File: src/rtl/vx_find_first_drain.sv
// Per-lane holding slots feeding a registered single-stream output; lanes are
// served in batches so a lane that refills constantly cannot starve the others.
module vx_find_first_drain #(
  parameter int N       = 4,
  parameter int DATAW   = 32,
  parameter bit REVERSE = 1'b0,
  localparam int IDXW   = (N > 1) ? $clog2(N) : 1
) (
  input  logic               clk,
  input  logic               reset,
  input  logic [N-1:0]       valid_in,
  input  logic [N*DATAW-1:0] data_in,
  output logic [N-1:0]       ready_in,
  output logic               valid_out,
  output logic [DATAW-1:0]   data_out,
  output logic [IDXW-1:0]    index_out,
  input  logic               ready_out,
  output logic [N-1:0]       pending_out
);

  logic [N-1:0]     slot_valid_reg;
  logic [DATAW-1:0] slot_data_reg [N];
  logic [N-1:0]     batch_reg;
  logic             valid_out_reg;
  logic [DATAW-1:0] data_out_reg;
  logic [IDXW-1:0]  index_out_reg;

  logic [N-1:0]     eff;
  logic [N-1:0]     sel_onehot;
  logic [IDXW-1:0]  sel;
  logic             any;
  logic             load;
  logic [N-1:0]     take;
  logic [DATAW-1:0] lane_data [N];

  genvar gi;
  generate
    for (gi = 0; gi < N; gi++) begin : g_lane
      assign lane_data[gi] = data_in[gi*DATAW +: DATAW];
      assign take[gi]      = valid_in[gi] & ready_in[gi];
    end
  endgenerate

  // Intake is independent of the output side; slots are closed while in reset.
  assign ready_in    = reset ? ~slot_valid_reg : '0;
  assign pending_out = slot_valid_reg;

  assign eff  = (batch_reg != '0) ? batch_reg : slot_valid_reg;
  assign any  = (eff != '0);
  assign load = any & (~valid_out_reg | ready_out);

  // Later iterations override earlier ones, so the scan order decides priority.
  always_comb begin
    sel = '0;
    for (int i = 0; i < N; i++) begin
      if (REVERSE) begin
        if (eff[i]) sel = IDXW'(i);
      end else begin
        if (eff[N-1-i]) sel = IDXW'(N-1-i);
      end
    end
  end

  assign sel_onehot = N'(1) << sel;

  always_ff @(posedge clk or negedge reset) begin
    if (!reset) begin
      slot_valid_reg <= '0;
      for (int i = 0; i < N; i++) slot_data_reg[i] <= '0;
    end else begin
      for (int i = 0; i < N; i++) begin
        if (take[i]) begin
          slot_valid_reg[i] <= 1'b1;
          slot_data_reg[i]  <= lane_data[i];
        end else if (load && (sel == IDXW'(i))) begin
          slot_valid_reg[i] <= 1'b0;
        end
      end
    end
  end

  always_ff @(posedge clk or negedge reset) begin
    if (!reset) begin
      batch_reg     <= '0;
      valid_out_reg <= 1'b0;
      data_out_reg  <= '0;
      index_out_reg <= '0;
    end else if (load) begin
      batch_reg     <= eff & ~sel_onehot;
      valid_out_reg <= 1'b1;
      data_out_reg  <= slot_data_reg[sel];
      index_out_reg <= sel;
    end else if (valid_out_reg & ready_out) begin
      // Nothing left to pick: the accepted item leaves and the stage empties.
      valid_out_reg <= 1'b0;
    end
  end

  assign valid_out = valid_out_reg;
  assign data_out  = data_out_reg;
  assign index_out = index_out_reg;

endmodule
File: config.mk
export PLATFORM = asap7
export DESIGN_NAME = vx_find_first_drain
export DESIGN_NICKNAME = d
export VERILOG_FILES = /design/src/rtl/vx_find_first_drain.sv
export SDC_FILE = /design/constraint.sdc
export NUM_CORES = 1
export LEC_CHECK = 0
export ABC_AREA = 1
export BUFFER_PORTS_ARGS = -buffer_cell BUFx2_ASAP7_75t_R
export CAP_MARGIN = 20
export CORE_MARGIN = 1
export CORE_UTILIZATION = 51
export CORNER = WC
export DETAILED_ROUTE_END_ITERATION = 8
export PLACE_DENSITY = 0.81
export SKIP_LAST_GASP = 1
export SLEW_MARGIN = 20
export SYNTH_ARGS = -nofsm -noshare
export SYNTH_HDL_FRONTEND = slang
export SYNTH_SLANG_ARGS = --single-unit
File: constraint.sdc
# times in ps, capacitances in fF
create_clock -name clk -period 461 [get_ports clk]
set_input_delay 92.2 -clock clk [delete_from_list [all_inputs] [get_ports clk]]
set_output_delay 92.2 -clock clk [all_outputs]
set_load 5 [all_outputs]
==> run summary, run 1 <==
The run gives 2136 um as the placed wire-length estimate after detailed placement. For this run, the leading register cell type out of synthesis is DFFASRHQNx1_ASAP7_75t_R. The dominant cell type by area after synthesis was DFFASRHQNx1_ASAP7_75t_R. The total setup violations reported at the end of the flow is 0, and the number of flip-flops in the largest register is 128. After detailed routing, the total wire length is 2947 um. In this run, distinct cell masters in the synthesized netlist total 22. Counting along the longest clock path gives a buffer depth of 2. The cell at the slowest stage of the critical path is DFFASRHQNx1_ASAP7_75t_R. The tools report the clock root buffer as BUFx4_ASAP7_75t_R. In this run the tightest slew margin relative to its limit is 47.16%.

Count of final hold-check violations: 0. Input and output buffers added on the ports amount to 177. In this design, the stage delay of the slowest critical-path cell is 118 ps. Sorting the synthesized cells by area gives the leading types as DFFASRHQNx1_ASAP7_75t_R (51%), AOI21x1_ASAP7_75t_R (12%), NOR2x1_ASAP7_75t_R (11%).

The xor/xnor cell area share of the yosys netlist was 0%. The routed design uses 297 um of M4 wire. The worst endpoint data arrival time is 573 ps, and the count of final max-slew check failures is 0.

Ranked by instance count, the synthesized netlist is headed by DFFASRHQNx1_ASAP7_75t_R (170), NOR2x1_ASAP7_75t_R (166), AO21x1_ASAP7_75t_R (135), AOI21x1_ASAP7_75t_R (131), OAI21x1_ASAP7_75t_R (66). The synthesized netlist devotes 27.98% of its cell area to compound gates. The run gives 246.1 um2 as the area of the core.

The clock skew came out at 8.711 ps. In this run the static leakage power is 1504 nW. The total of warnings raised by yosys is 1, and the number of buffer and inverter instances along the worst setup path is 3. From bottom edge to top edge, the die measures 17.76 um.

The clock reaches the later pin of the worst-skew pair after 127 ps. The logs give 0.007994 V for the worst-case vdd ir drop and 126.7 um2 for the area of the mapped netlist. Cells with a size suffix above 1 make up 32.68% of the layout.

For the via count of the first global-routing pass, the log shows 9313. In this design, the critical path's most frequently occurring cell is AOI21x1_ASAP7_75t_R. The area of the multi-input gates was 55.30 um2.

The area of all sequential standard cells is 64.44 um2, and the synthesis-to-layout area growth is 31.07%. The fraction of the mapped netlist area in adder cells is 0%. The routed wire length per instance was 2.032 um.

After clock tree synthesis, the clock-pin slew on the worst setup and hold paths is 26 ps. Global routing used 11.44% of the available tracks. At the pin with the least slew margin, the transition time is 169.1 ps. The share of the Yosys chip area taken by registers is 50.87%. After synthesis, the largest family of logic cells by area is compound AO/OA/AOI/OAI gates. The total number of H-tree levels came out at 4. The total clock buffers created by CTS was 17; the top fanout value on the critical path was 10. The synthesized design contains 170 register bits. The fraction of the mapped netlist area in simple logic gates is 15.56%. The topmost layer with routed signal wires is M5. After detailed placement, the total cell area comes to 150.5 um2. Kind of cell adding the most delay to the critical path: buffers and inverters.

Kind of path behind the tightest hold check: input port to flop. After layout, the worst setup slack is 0.4686 ps. The die is 17.76 um wide. The pre-antenna-repair detailed-routing pass consisted of 6 iterations. Among all cell types in the netlist, the one instantiated most often is DFFASRHQNx1_ASAP7_75t_R. Clock tree synthesis found a total of 170 sinks. Pin placement for this block handled 178 I/O pins.

TritonCTS built the clock tree. The run gives 2171 MHz as the highest attainable clock frequency. The initial standard-cell utilization of the core is 51.48%.

The tools report the final non-filler cell area as 166.1 um2. The critical path goes through NAND2x2, NOR2x2, BUFx2, AOI21x1, NAND2x1, AOI21x1, BUFx6f, BUFx6f, AOI21x1, AOI21x1, AOI21x1. A synthesized cell averages 0.1510 um2. At the end of routability-driven placement, the weighted congestion stood at 0.5757. Once detail routing completed, the nets flagged for antenna violations numbered 0. The floorplan has 58 rows. The number of fill cells in the layout was 1261. The logs give 187 for the number of DRC markers after the initial detailed-route iteration and 9500 for the number of vias after detailed routing. For this run, design rule violations remaining after detail routing come to 0. The number of diodes is 0, and the die area is 315.4 um2. At the placement stage, the worst setup path has a slack of -4.939 ps.

The maximum number of pins on one net before global-route repair came out at 66. The post-layout net count is 1459, and the time the final worst path needs with I/O delays and setup is 460.5 ps. The share of synthesized area in the top cell type comes to 50.87%.

Counting every instance in the synthesized netlist gives 839. The flow ran to the end, and the final reports show no timing, DRC or antenna violations. Summed over all layers, the global routing overflow is 0. The share of synthesized flip-flops with an asynchronous set or reset was 100.0%.

The critical path in this run is classified as flop to flop. The worst setup path is captured at a flop. In the final routing, the length of wire on M2 measures 954 um.

STA classifies the critical path startpoint as a flop. For the max-cap check violation count, the log shows 0. Setup repair after global routing could not meet its margin everywhere. In the routed layout, each cell is associated on average with a via count of 6.552.

The final worst-path cycle share works out to 99.90%. Data on the critical path is required at its endpoint by 574 ps. The final design utilization was 67.48%; the first-pass GRT wire length was 4662 um. In this run the power density over the cells is 14900 mW/mm2. The routed wire length on M3 is 1591 um.
## routing by layer
layer / up-vias / global-route usage [%]
M3: 657 / 25.06
M5: 0 / 3.056
M6: 0 / 0
M4: 115 / 3.434
M1: 3561 / -
M2: 5167 / 24.30
M7: - / 0
## cells by family (layout without fill, tap and decap cells)
kind of cell,after synthesis,after routing
compound gates,336,336
buf+inv,110,435
flops,170,170
other cells,1,170
simple gates,222,223
## metrics by stage
stage | setup TNS [ps] | power (W) | hold WS (ps) | std cells
3_3_place_gp | 0 | 0.002120 | 96.47 | 1285
4_1_cts | -32.06 | 0.002434 | 0.1974 | 1440
6_report | 0 | 0.002474 | 20.38 | 1450
2_1_floorplan | 0 | 0.001883 | 63.95 | 1008
3_5_place_dp | -8.744 | 0.002141 | 96.12 | 1285
5_1_grt | -310.6 | 0.002562 | 14.03 | 1450
## path summary, 6_finish.rpt
| path | slack (ps) | depth (start not counted) | endpoint | startpoint |
|---|---|---|---|---|
| worst max register to register | 0.5 | 11 | data_out[9] | batch_reg[2] |
| worst min-delay path | 20 | 3 | slot_data_reg[26] | data_in[122] |
| max in group asynchronous | 335 | 3 | slot_data_reg[115] | reset |
| worst max-delay path | 0.5 | 11 | data_out[9] | batch_reg[2] |
| worst min register to register | 102 | 2 | data_out[31] | data_out[31] |
| min in group asynchronous | 35 | 3 | slot_data_reg[42] | reset |
## timing repair
item,4_1_cts,5_1_grt
pin swaps,0,1
gates resized for setup,2,20
endpoints found under the setup margin,27,35
hold endpoints to repair,132,5
hold buffers,125,5
cloned,0,2
setup buffers,1,3
## power breakdown
group | switching [W] | total (W) | internal [W]
clock network | 0.000121 | 0.000278 | 0.000157
logic | 0.000838 | 0.00144 | 0.000600
registers | 0.000156 | 0.000757 | 0.000601
total | 0.00111 | 0.00247 | 0.00136
## cells in the final DEF (no fill, tap or decap), types with 4 or more instances in the layout
cell type,netlist,routed
AOI21x1_ASAP7_75t_R,131,131
AND2x2_ASAP7_75t_R,38,38
BUFx5_ASAP7_75t_R,0,5
AO21x1_ASAP7_75t_R,135,135
NOR2x1_ASAP7_75t_R,166,166
NAND2x2_ASAP7_75t_R,3,4
AND3x1_ASAP7_75t_R,6,6
BUFx8_ASAP7_75t_R,0,5
OAI21x1_ASAP7_75t_R,66,66
INVx2_ASAP7_75t_R,3,4
BUFx2_ASAP7_75t_R,45,323
BUFx10_ASAP7_75t_R,0,19
BUFx6f_ASAP7_75t_R,1,17
BUFx3_ASAP7_75t_R,11,6
DFFASRHQNx1_ASAP7_75t_R,170,170
NAND2x1_ASAP7_75t_R,7,7
INVx1_ASAP7_75t_R,46,45
TIEHIx1_ASAP7_75t_R,1,170
## cell type report
type,instances,share of cell area [%]
Sequential cell,170,38.81
Multi-Input combinational cell,559,33.30
Inverter,49,1.326
Tie cell,170,4.478
Timing Repair Buffer,357,17.12
Clock inverter,5,0.2634
Clock buffer,24,2.660
Tap cell,116,2.037
## tightest hold or removal path, stage by stage
cell and delay, ps:
BUFx2_ASAP7_75t_R 23, BUFx2_ASAP7_75t_R 26, AO21x1_ASAP7_75t_R 30
Power figures use the tool's default switching activity.
==> run 2: changes to the inputs <==
- CORE_UTILIZATION: 51 -> 35
- PLACE_DENSITY: 0.81 -> 0.61
==> run summary, run 2 (synthesized netlist as in run 1, its figures left out) <==
Mean number of vias per cell: 6.396 (-2.4%). Routed wire length on M3: 1693 um (+6.4%). The library cell used most frequently in the layout, excluding fill and tap cells, is BUFx2_ASAP7_75t_R. Highest attainable clock frequency: 2200 MHz (+1.3%). The via count of the first global-routing pass was 9165 (-1.6%). The number of port buffers was 177 (unchanged); the total clock buffers created by CTS was 17 (unchanged). For the die area, the log shows 442.1 um2 (+40%). The tightest min-delay check is of the input port to flop type. TritonCTS built the clock tree.

STA classifies the critical path startpoint as a flop. Topmost layer with routed signal wires: M5. The logs give 30.93% (-16 points) for the worst slew margin relative to its limit and 128 ps (+2 ps) for the latest clock arrival within the worst-skew pair. Placed wire-length estimate after detailed placement: 2457 um (+15%).

The total number of H-tree levels is 4 (unchanged). The tools report the endpoint class of the critical path as a flop. The worst reg2reg path depth came out at 9 (-2). Leaving out fill and tap cells, the most frequent cells in the layout are BUFx2_ASAP7_75t_R (337), DFFASRHQNx1_ASAP7_75t_R (170), TIEHIx1_ASAP7_75t_R (170). The die boundary width came out at 21.03 um (+18%). The tools report the wire length the detailed router placed on M2 as 1189 um (+25%).

For the number of vias after detailed routing, the log shows 9575 (+0.79%). The number of DRC markers after the initial detailed-route iteration came out at 252 (+35%). The total number of placement rows is 70 (+21%), and the total power divided by cell area is 14610 mW/mm2 (-2.0%).

The signal on the critical path passes through NAND2x2, NOR2x2, NAND2x2, AND2x4, NAND2x1, NAND2x2, BUFx6f, AOI21x1, AOI21x1. The number of diodes is 0 (unchanged), and the number of flip-flops in the largest register is 128 (unchanged). The run gives 1553 nW (+3.3%) as the total leakage power. The slowest stage of the critical path is the DFFASRHQNx1_ASAP7_75t_R cell. Routed wire length per instance: 2.160 um (+6.3%). The antenna violation net count after detailed routing was 0 (unchanged); the initial standard-cell utilization of the core was 35.36% (-16 points). The total design power is 0.002477 W (+0.11%). In this run the critical register-to-register path is captured at data_out[4].

The slew at the pin closest to its max-slew limit works out to 221.0 ps (+51.94 ps). The worst endpoint data arrival time is 549 ps (-24 ps), and the share of final-layout standard cells stronger than drive strength 1 is 33.75% (+1.1 points). The required time of the worst setup path was 556 ps (-18 ps). For the global placer's final weighted congestion, the log shows 0.5981 (+3.9%). The deepest clock path buffer count came out at 2 (unchanged). Clock skew: 8.532 ps (-0.1793 ps).

The first-pass GRT wire length is 4912 um (+5.4%), and the worst-case vdd ir drop is 0.006496 V (-19%). The count of final max-slew check failures was 0 (unchanged). For the post-layout net count, the log shows 1479 (+1.4%). Maximum single-stage delay on the critical path: 113 ps (-5 ps).

For the worst hold margin, the log shows 17.31 ps (-3.079 ps). The max-cap check violation count is 0 (unchanged). The tools report the worst setup path startpoint as batch_reg[3]. The clock slew at the register clock pins of the worst setup and hold paths was 27 ps (about the same). Clock root buffer: BUFx4_ASAP7_75t_R. The wire length on M4 is 258 um (-13%).

Final worst-path cycle share: 98.59% (-1.3 points). The run gives 358.2 um2 (+46%) as the area of the core. The run gives 0 (unchanged) as the total global routing overflow. Setup repair after global routing could not meet its margin everywhere. The maximum number of pins on one net before global-route repair is 59 (-11%). Time the final worst path needs with I/O delays and setup: 454.5 ps (-6.052 ps).

The logs give 0 (unchanged) for the total setup violations reported at the end of the flow and 9.049% (-2.4 points) for the global-route usage over all layers. End point of the most critical hold path: slot_data_reg[62]. The worst hold path begins at data_in[94]. The top fanout value on the critical path was 18 (+8); the synthesis-to-layout area growth was 33.84%.

Number of search-and-repair iterations in the first detailed-routing pass: 3 (-3). The flow ran to the end, and the final reports show no timing, DRC or antenna violations. The number of sinks on the clock net is 170 (unchanged). Origin of the critical flop-to-flop path: batch_reg[3]. The critical setup path kind was flop to flop.

The total wirelength of the detailed-routed design was 3233 um (+9.7%); the top-level port count was 178 (unchanged). For the count of final hold-check violations, the log shows 0 (unchanged). The cell repeated most along the worst path is NAND2x2_ASAP7_75t_R. The run gives 0 (unchanged) as the number of remaining DRC errors.

The vertical extent of the die is 21.03 um (+18%), and the number of stages on the worst hold path is 3 (unchanged). Setup slack of the worst register-to-register path: 7 ps (+6 ps).
run 2: how the worst max path moves through the flow:
stage | to | slack, ps
after global placement | data_out[11] | 16
after floorplan | data_out[10] | 5
final | data_out[4] | 7
after global routing | data_out[4] | -6
after CTS | data_out[6] | 5
after detailed placement | data_out[6] | 11
run 2: layout make-up:
cell class / count / area (um2)
fillers: 1889 / 188.7
flip-flops and latches: 170 / 64.44
multi-input cells: 558 / 55.16
repair buffers: 378 / 30.15
tie cells: 170 / 7.436
well taps: 140 / 4.082
clock buffers: 21 / 4.024
inverters: 49 / 2.187
clock inverters: 11 / 2.070
run 2: routing by layer:
layer / vias up / track usage, %
M1: 3603 / -
M2: 5392 / 19.71
M3: 482 / 19.60
M4: 98 / 2.665
M5: 0 / 2.014
M6: 0 / 0
M7: - / 0
run 2: where the power goes:
group	internal, W	switching (W)	total [W]
clock network	0.000155	0.000145	0.000300
logic	0.000588	0.000834	0.00142
registers	0.000600	0.000153	0.000753
total	0.00134	0.00113	0.00248
run 2: timing repair:
action | in CTS | in global routing
resized for setup | 0 | 7
setup buffers | 0 | 1
hold buffers | 130 | 0
endpoints found under the hold margin | 138 | 0
endpoints found under the setup margin | 0 | 26
run 2: per-stage QoR:
stage               cells  util (%)  setup WS [ps]  area (um2)  setup TNS [ps]
floorplan            1008         -          5.411       134.1               0
global placement     1332     42.76          16.25       153.2               0
detailed placement   1332     42.76          10.86       153.2               0
CTS                  1494     47.11          5.101       168.7               0
global route         1497     47.33         -6.176       169.6          -65.97
finish               1497     47.33          6.521       169.6               0
run 2: critical path, delay by kind of cell, from the launching register on:
family	cells	cell delay, ps
simple gates	6	195
buf+inv	1	49
flops	1	113
compound gates	2	53
==> run 3: changes to the inputs <==
- ABC_AREA: 1 -> default
- CTS_CLUSTER_DIAMETER: default -> 20
==> run summary, run 3 <==
For the worst-case vdd ir drop, the log shows 0.006475 V (-0.32%). The global routing usage on M3 came out at 14.49% (-5.1 points). Fraction of the mapped netlist area in simple logic gates: 16.02% (+0.46 points). The die boundary width is 20.57 um (-2.1%), and the number of diodes is 0 (unchanged). The total wirelength of the detailed-routed design was 2999 um (-7.2%).

Sorting the synthesized cells by area gives the leading types as DFFASRHQNx1_ASAP7_75t_R (53%), AO21x1_ASAP7_75t_R (9.7%), NOR2x1_ASAP7_75t_R (9.4%). The area of the multi-input gates was 47.37 um2 (-14%); the M4 demand-to-capacity share in global routing was 2.286% (-0.38 points). The logs give 68 (-2.9%) for the total number of placement rows and 17 (unchanged) for the total clock buffers created by CTS. The number of flip-flops in the largest register works out to 128 (unchanged).

The worst slew margin relative to its limit is 27.00% (-3.9 points), and the number of fill cells in the layout is 1737 (-8.0%). The number of register bits inferred by synthesis is 170 (unchanged). The cell area reported after detailed placement was 141.5 um2 (-7.6%).

The initial standard-cell utilization of the core was 35.51% (+0.14 points). In the layout the commonest cells are BUFx2_ASAP7_75t_R (329), DFFASRHQNx1_ASAP7_75t_R (170), TIEHIx1_ASAP7_75t_R (170). For the global-route usage over all layers, the log shows 8.593% (-0.46 points). For the required time of the worst setup path, the log shows 555 ps (about the same). The largest total area in the synthesized netlist belongs to DFFASRHQNx1_ASAP7_75t_R. The die area is 423.3 um2 (-4.2%), and the sequential-to-total area share from yosys stat is 53.37% (+2.5 points). The run gives 2214 MHz (+0.63%) as the highest attainable clock frequency. Synthesis-to-layout area growth: 29.47%. The number of port buffers works out to 177 (unchanged).

The synthesized area per cell came out at 0.1634 um2 (+8.2%). The worst setup path is captured at a flop. The top fanout value on the critical path came out at 39 (+21).

The worst setup path is launched from a flop. The share of the synthesized area in compound gates (AO/OA/AOI/OAI) came out at 23.21% (-4.8 points). The xor/xnor cell area share of the yosys netlist was 0% (unchanged). The cell sitting at the root of the clock tree is a BUFx4_ASAP7_75t_R. After synthesis, the largest family of logic cells by area is compound AO/OA/AOI/OAI gates. The number of cells after detailed placement was 1194 (-10%); the total global routing overflow was 0 (unchanged). The logs give 170 (unchanged) for the number of sinks on the clock net and 294 (+17%) for the number of DRC markers after the initial detailed-route iteration. Fraction of the mapped netlist area in adder cells: 0% (unchanged). For the final non-filler cell area, the log shows 156.3 um2 (-7.8%).

Power dissipated by switching net loads: 0.0008361 W (-26%). The number of standard cells in the layout, taps in and fillers out was 1358 (-9.3%). The combinational share of power is 51.9% (-5.6 points), and the clock slew at the register clock pins of the worst setup and hold paths is 27 ps (about the same). The first-pass GRT wire length was 4566 um (-7.0%); the total leakage power was 1378 nW (-11%).

TritonCTS built the clock tree. For the cell-internal power, the log shows 0.001281 W (-4.6%). The worst setup path is of the flop to flop kind.

The global placer's final weighted congestion is 0.5766 (-3.6%), and the gate count after technology mapping is 739 (-12%). The proportion of power drawn by the clock network came out at 13.6% (+1.5 points). The tools report the area of all sequential standard cells as 64.44 um2 (unchanged). Clock skew: 9.058 ps (+0.5260 ps). The switching part of the total came out at 39.48% (-6.2 points).

The total of warnings raised by yosys came out at 1 (unchanged). The run finished with clean final reports. The logs give 68 (+15%) for the maximum number of pins on one net before global-route repair and 9144 (-4.5%) for the number of vias after detailed routing.

The tools report the antenna violation net count after detailed routing as 0 (unchanged). The layer with the highest usage after global routing is M2. The number of remaining DRC errors came out at 0 (unchanged). The run gives 178 (unchanged) as the top-level port count. Counting instances in the post-synthesis netlist gives the leading cell types as DFFASRHQNx1_ASAP7_75t_R (170), AO21x1_ASAP7_75t_R (134), NOR2x1_ASAP7_75t_R (130), AND2x2_ASAP7_75t_R (72), AOI22x1_ASAP7_75t_R (64).

The placed wire-length estimate after detailed placement was 2169 um (-12%); the time the final worst path needs with I/O delays and setup was 451.6 ps (-2.846 ps). Commonest non-fill, non-tap cell in the layout: BUFx2_ASAP7_75t_R. The tools report the count of final max-slew check failures as 0 (unchanged).

The logs give 0 (unchanged) for the max-cap check violation count and 9 ps (+3 ps) for the setup slack of the worst register-to-register path. The min-delay analysis places its worst path in the category input port to flop. The cell with the most instances after synthesis was DFFASRHQNx1_ASAP7_75t_R. The total power divided by cell area is 13550 mW/mm2 (-7.3%). The tools report the M2 demand-to-capacity share in global routing as 22.57% (+2.9 points). The count of final hold-check violations was 0 (unchanged). The logs give 546 ps (-3 ps) for the worst endpoint data arrival time and 8201 (-11%) for the via count of the first global-routing pass. Among all flip-flop cells after synthesis, the most frequent one is DFFASRHQNx1_ASAP7_75t_R. The number of library cell types mapped by synthesis was 26 (+18%).

The share of total power in sequential cells is 34.5% (+4.1 points), and the routed wire length per instance is 2.208 um (+2.3%). The post-layout net count was 1344 (-9.1%); the share of synthesized flip-flops with an asynchronous set or reset was 100.0% (unchanged). Setup repair after global routing left no endpoint under its margin. The logs give 0 (unchanged) for the total setup violations reported at the end of the flow and 340.1 um2 (-5.1%) for the area of the core.

Area of the mapped netlist: 120.8 um2 (-4.7%). The portion of synthesized cell area occupied by the leading cell type works out to 53.37% (+2.5 points). The share of final-layout standard cells stronger than drive strength 1 was 40.02% (+6.3 points); the sum of negative setup slack was 0 ps (unchanged).

The latest clock arrival within the worst-skew pair is 128 ps (about the same). The final worst-path cycle share was 97.97% (-0.62 points). The deepest clock path buffer count was 2 (unchanged); the total design power was 0.002118 W (-14%). The total number of H-tree levels was 4 (unchanged); the mean number of vias per cell was 6.733 (+5.3%). The slew at the pin closest to its max-slew limit came out at 233.6 ps (+12.58 ps).

The vertical extent of the die came out at 20.57 um (-2.1%). The number of search-and-repair iterations in the first detailed-routing pass came out at 3 (unchanged).
==> run 3: cell count changes in the layout (fill, tap and decap cells not counted), sizes merged, moves of 3 or more <==
cell	change
NAND2	-7
OR2	+3
OR3	+4
AOI22	+64
BUF	-34
AND2	+33
OA21	+3
AOI21	-131
OAI21	-62
OA222	+32
CKINVDC	-3
NOR2	-37
==> run 3: final timing paths <==
check                                       start                end  cells past startpoint
worst min-delay path                  data_in[69]  slot_data_reg[37]                      3
max in group asynchronous                   reset  slot_data_reg[19]                      4
worst max-delay path               pending_out[2]       data_out[16]                      6
worst min register to register  slot_data_reg[36]  slot_data_reg[36]                      2
min in group asynchronous                   reset  slot_data_reg[25]                      3
worst max register to register     pending_out[2]       data_out[16]                      6
==> run 3: worst max-delay path: stages, from the launching register on <==
cell	delay (ps)
DFFASRHQNx1_ASAP7_75t_R	129
INVx4_ASAP7_75t_R	23
OA211x2_ASAP7_75t_R	46
OAI21x1_ASAP7_75t_R	21
BUFx6f_ASAP7_75t_R	62
AOI22x1_ASAP7_75t_R	47
OA222x2_ASAP7_75t_R	56
==> run 3: power by group through the flow <==
stage | Sequential [W] | Combinational [W] | Clock (W)
finish | 0.000731 | 0.00110 | 0.000287
global route | 0.000741 | 0.00115 | 0.000300
CTS | 0.000731 | 0.00110 | 0.000290
detailed placement | 0.000735 | 0.00108 | 0
global placement | 0.000738 | 0.00107 | 0
floorplan | 0.000713 | 0.00100 | 0
==> run 3: through the flow <==
stage / setup WS [ps] / util (%) / hold slack [ps]
2_1_floorplan: 44.76 / - / 63.95
3_3_place_gp: 41.23 / 41.61 / 99.43
3_5_place_dp: 31.60 / 41.61 / 99.59
4_1_cts: 0.5025 / 45.95 / 14.54
5_1_grt: 2.068 / 45.97 / 8.745
6_report: 9.367 / 45.97 / 18.29
==> run 3: logic make-up after synthesis <==
family	after synthesis
other	1
buffers and inverters	106
AO/OA/AOI/OAI	242
AND/OR/NAND/NOR	220
flip-flops	170
==> run 3: area by class of cell <==
class,instances,area share (%)
multi-input cells,462,30.30
clock buffers,21,2.537
flip-flops and latches,170,41.22
well taps,136,2.537
inverters,44,1.259
tie cells,170,4.756
repair buffers,344,16.58
clock inverters,11,0.8113
==> run 3: layer usage <==
metal / routed length (um) / part of all wire [%] / vias to the layer above
M7: 0 / 0 / -
M6: 0 / 0 / 0
M5: 145 / 4.8 / 2
M4: 250 / 8.3 / 136
M3: 1287 / 43 / 598
M2: 1316 / 44 / 5095
M1: - / - / 3313
==> run 3: what timing repair did <==
item                                    in CTS  in global routing
cloned                                       0                  0
setup buffers                                1                  1
endpoints found under the setup margin       1                  2
hold endpoints to repair                   143                  0
resized for setup                            0                  0
hold buffers                               130                  0
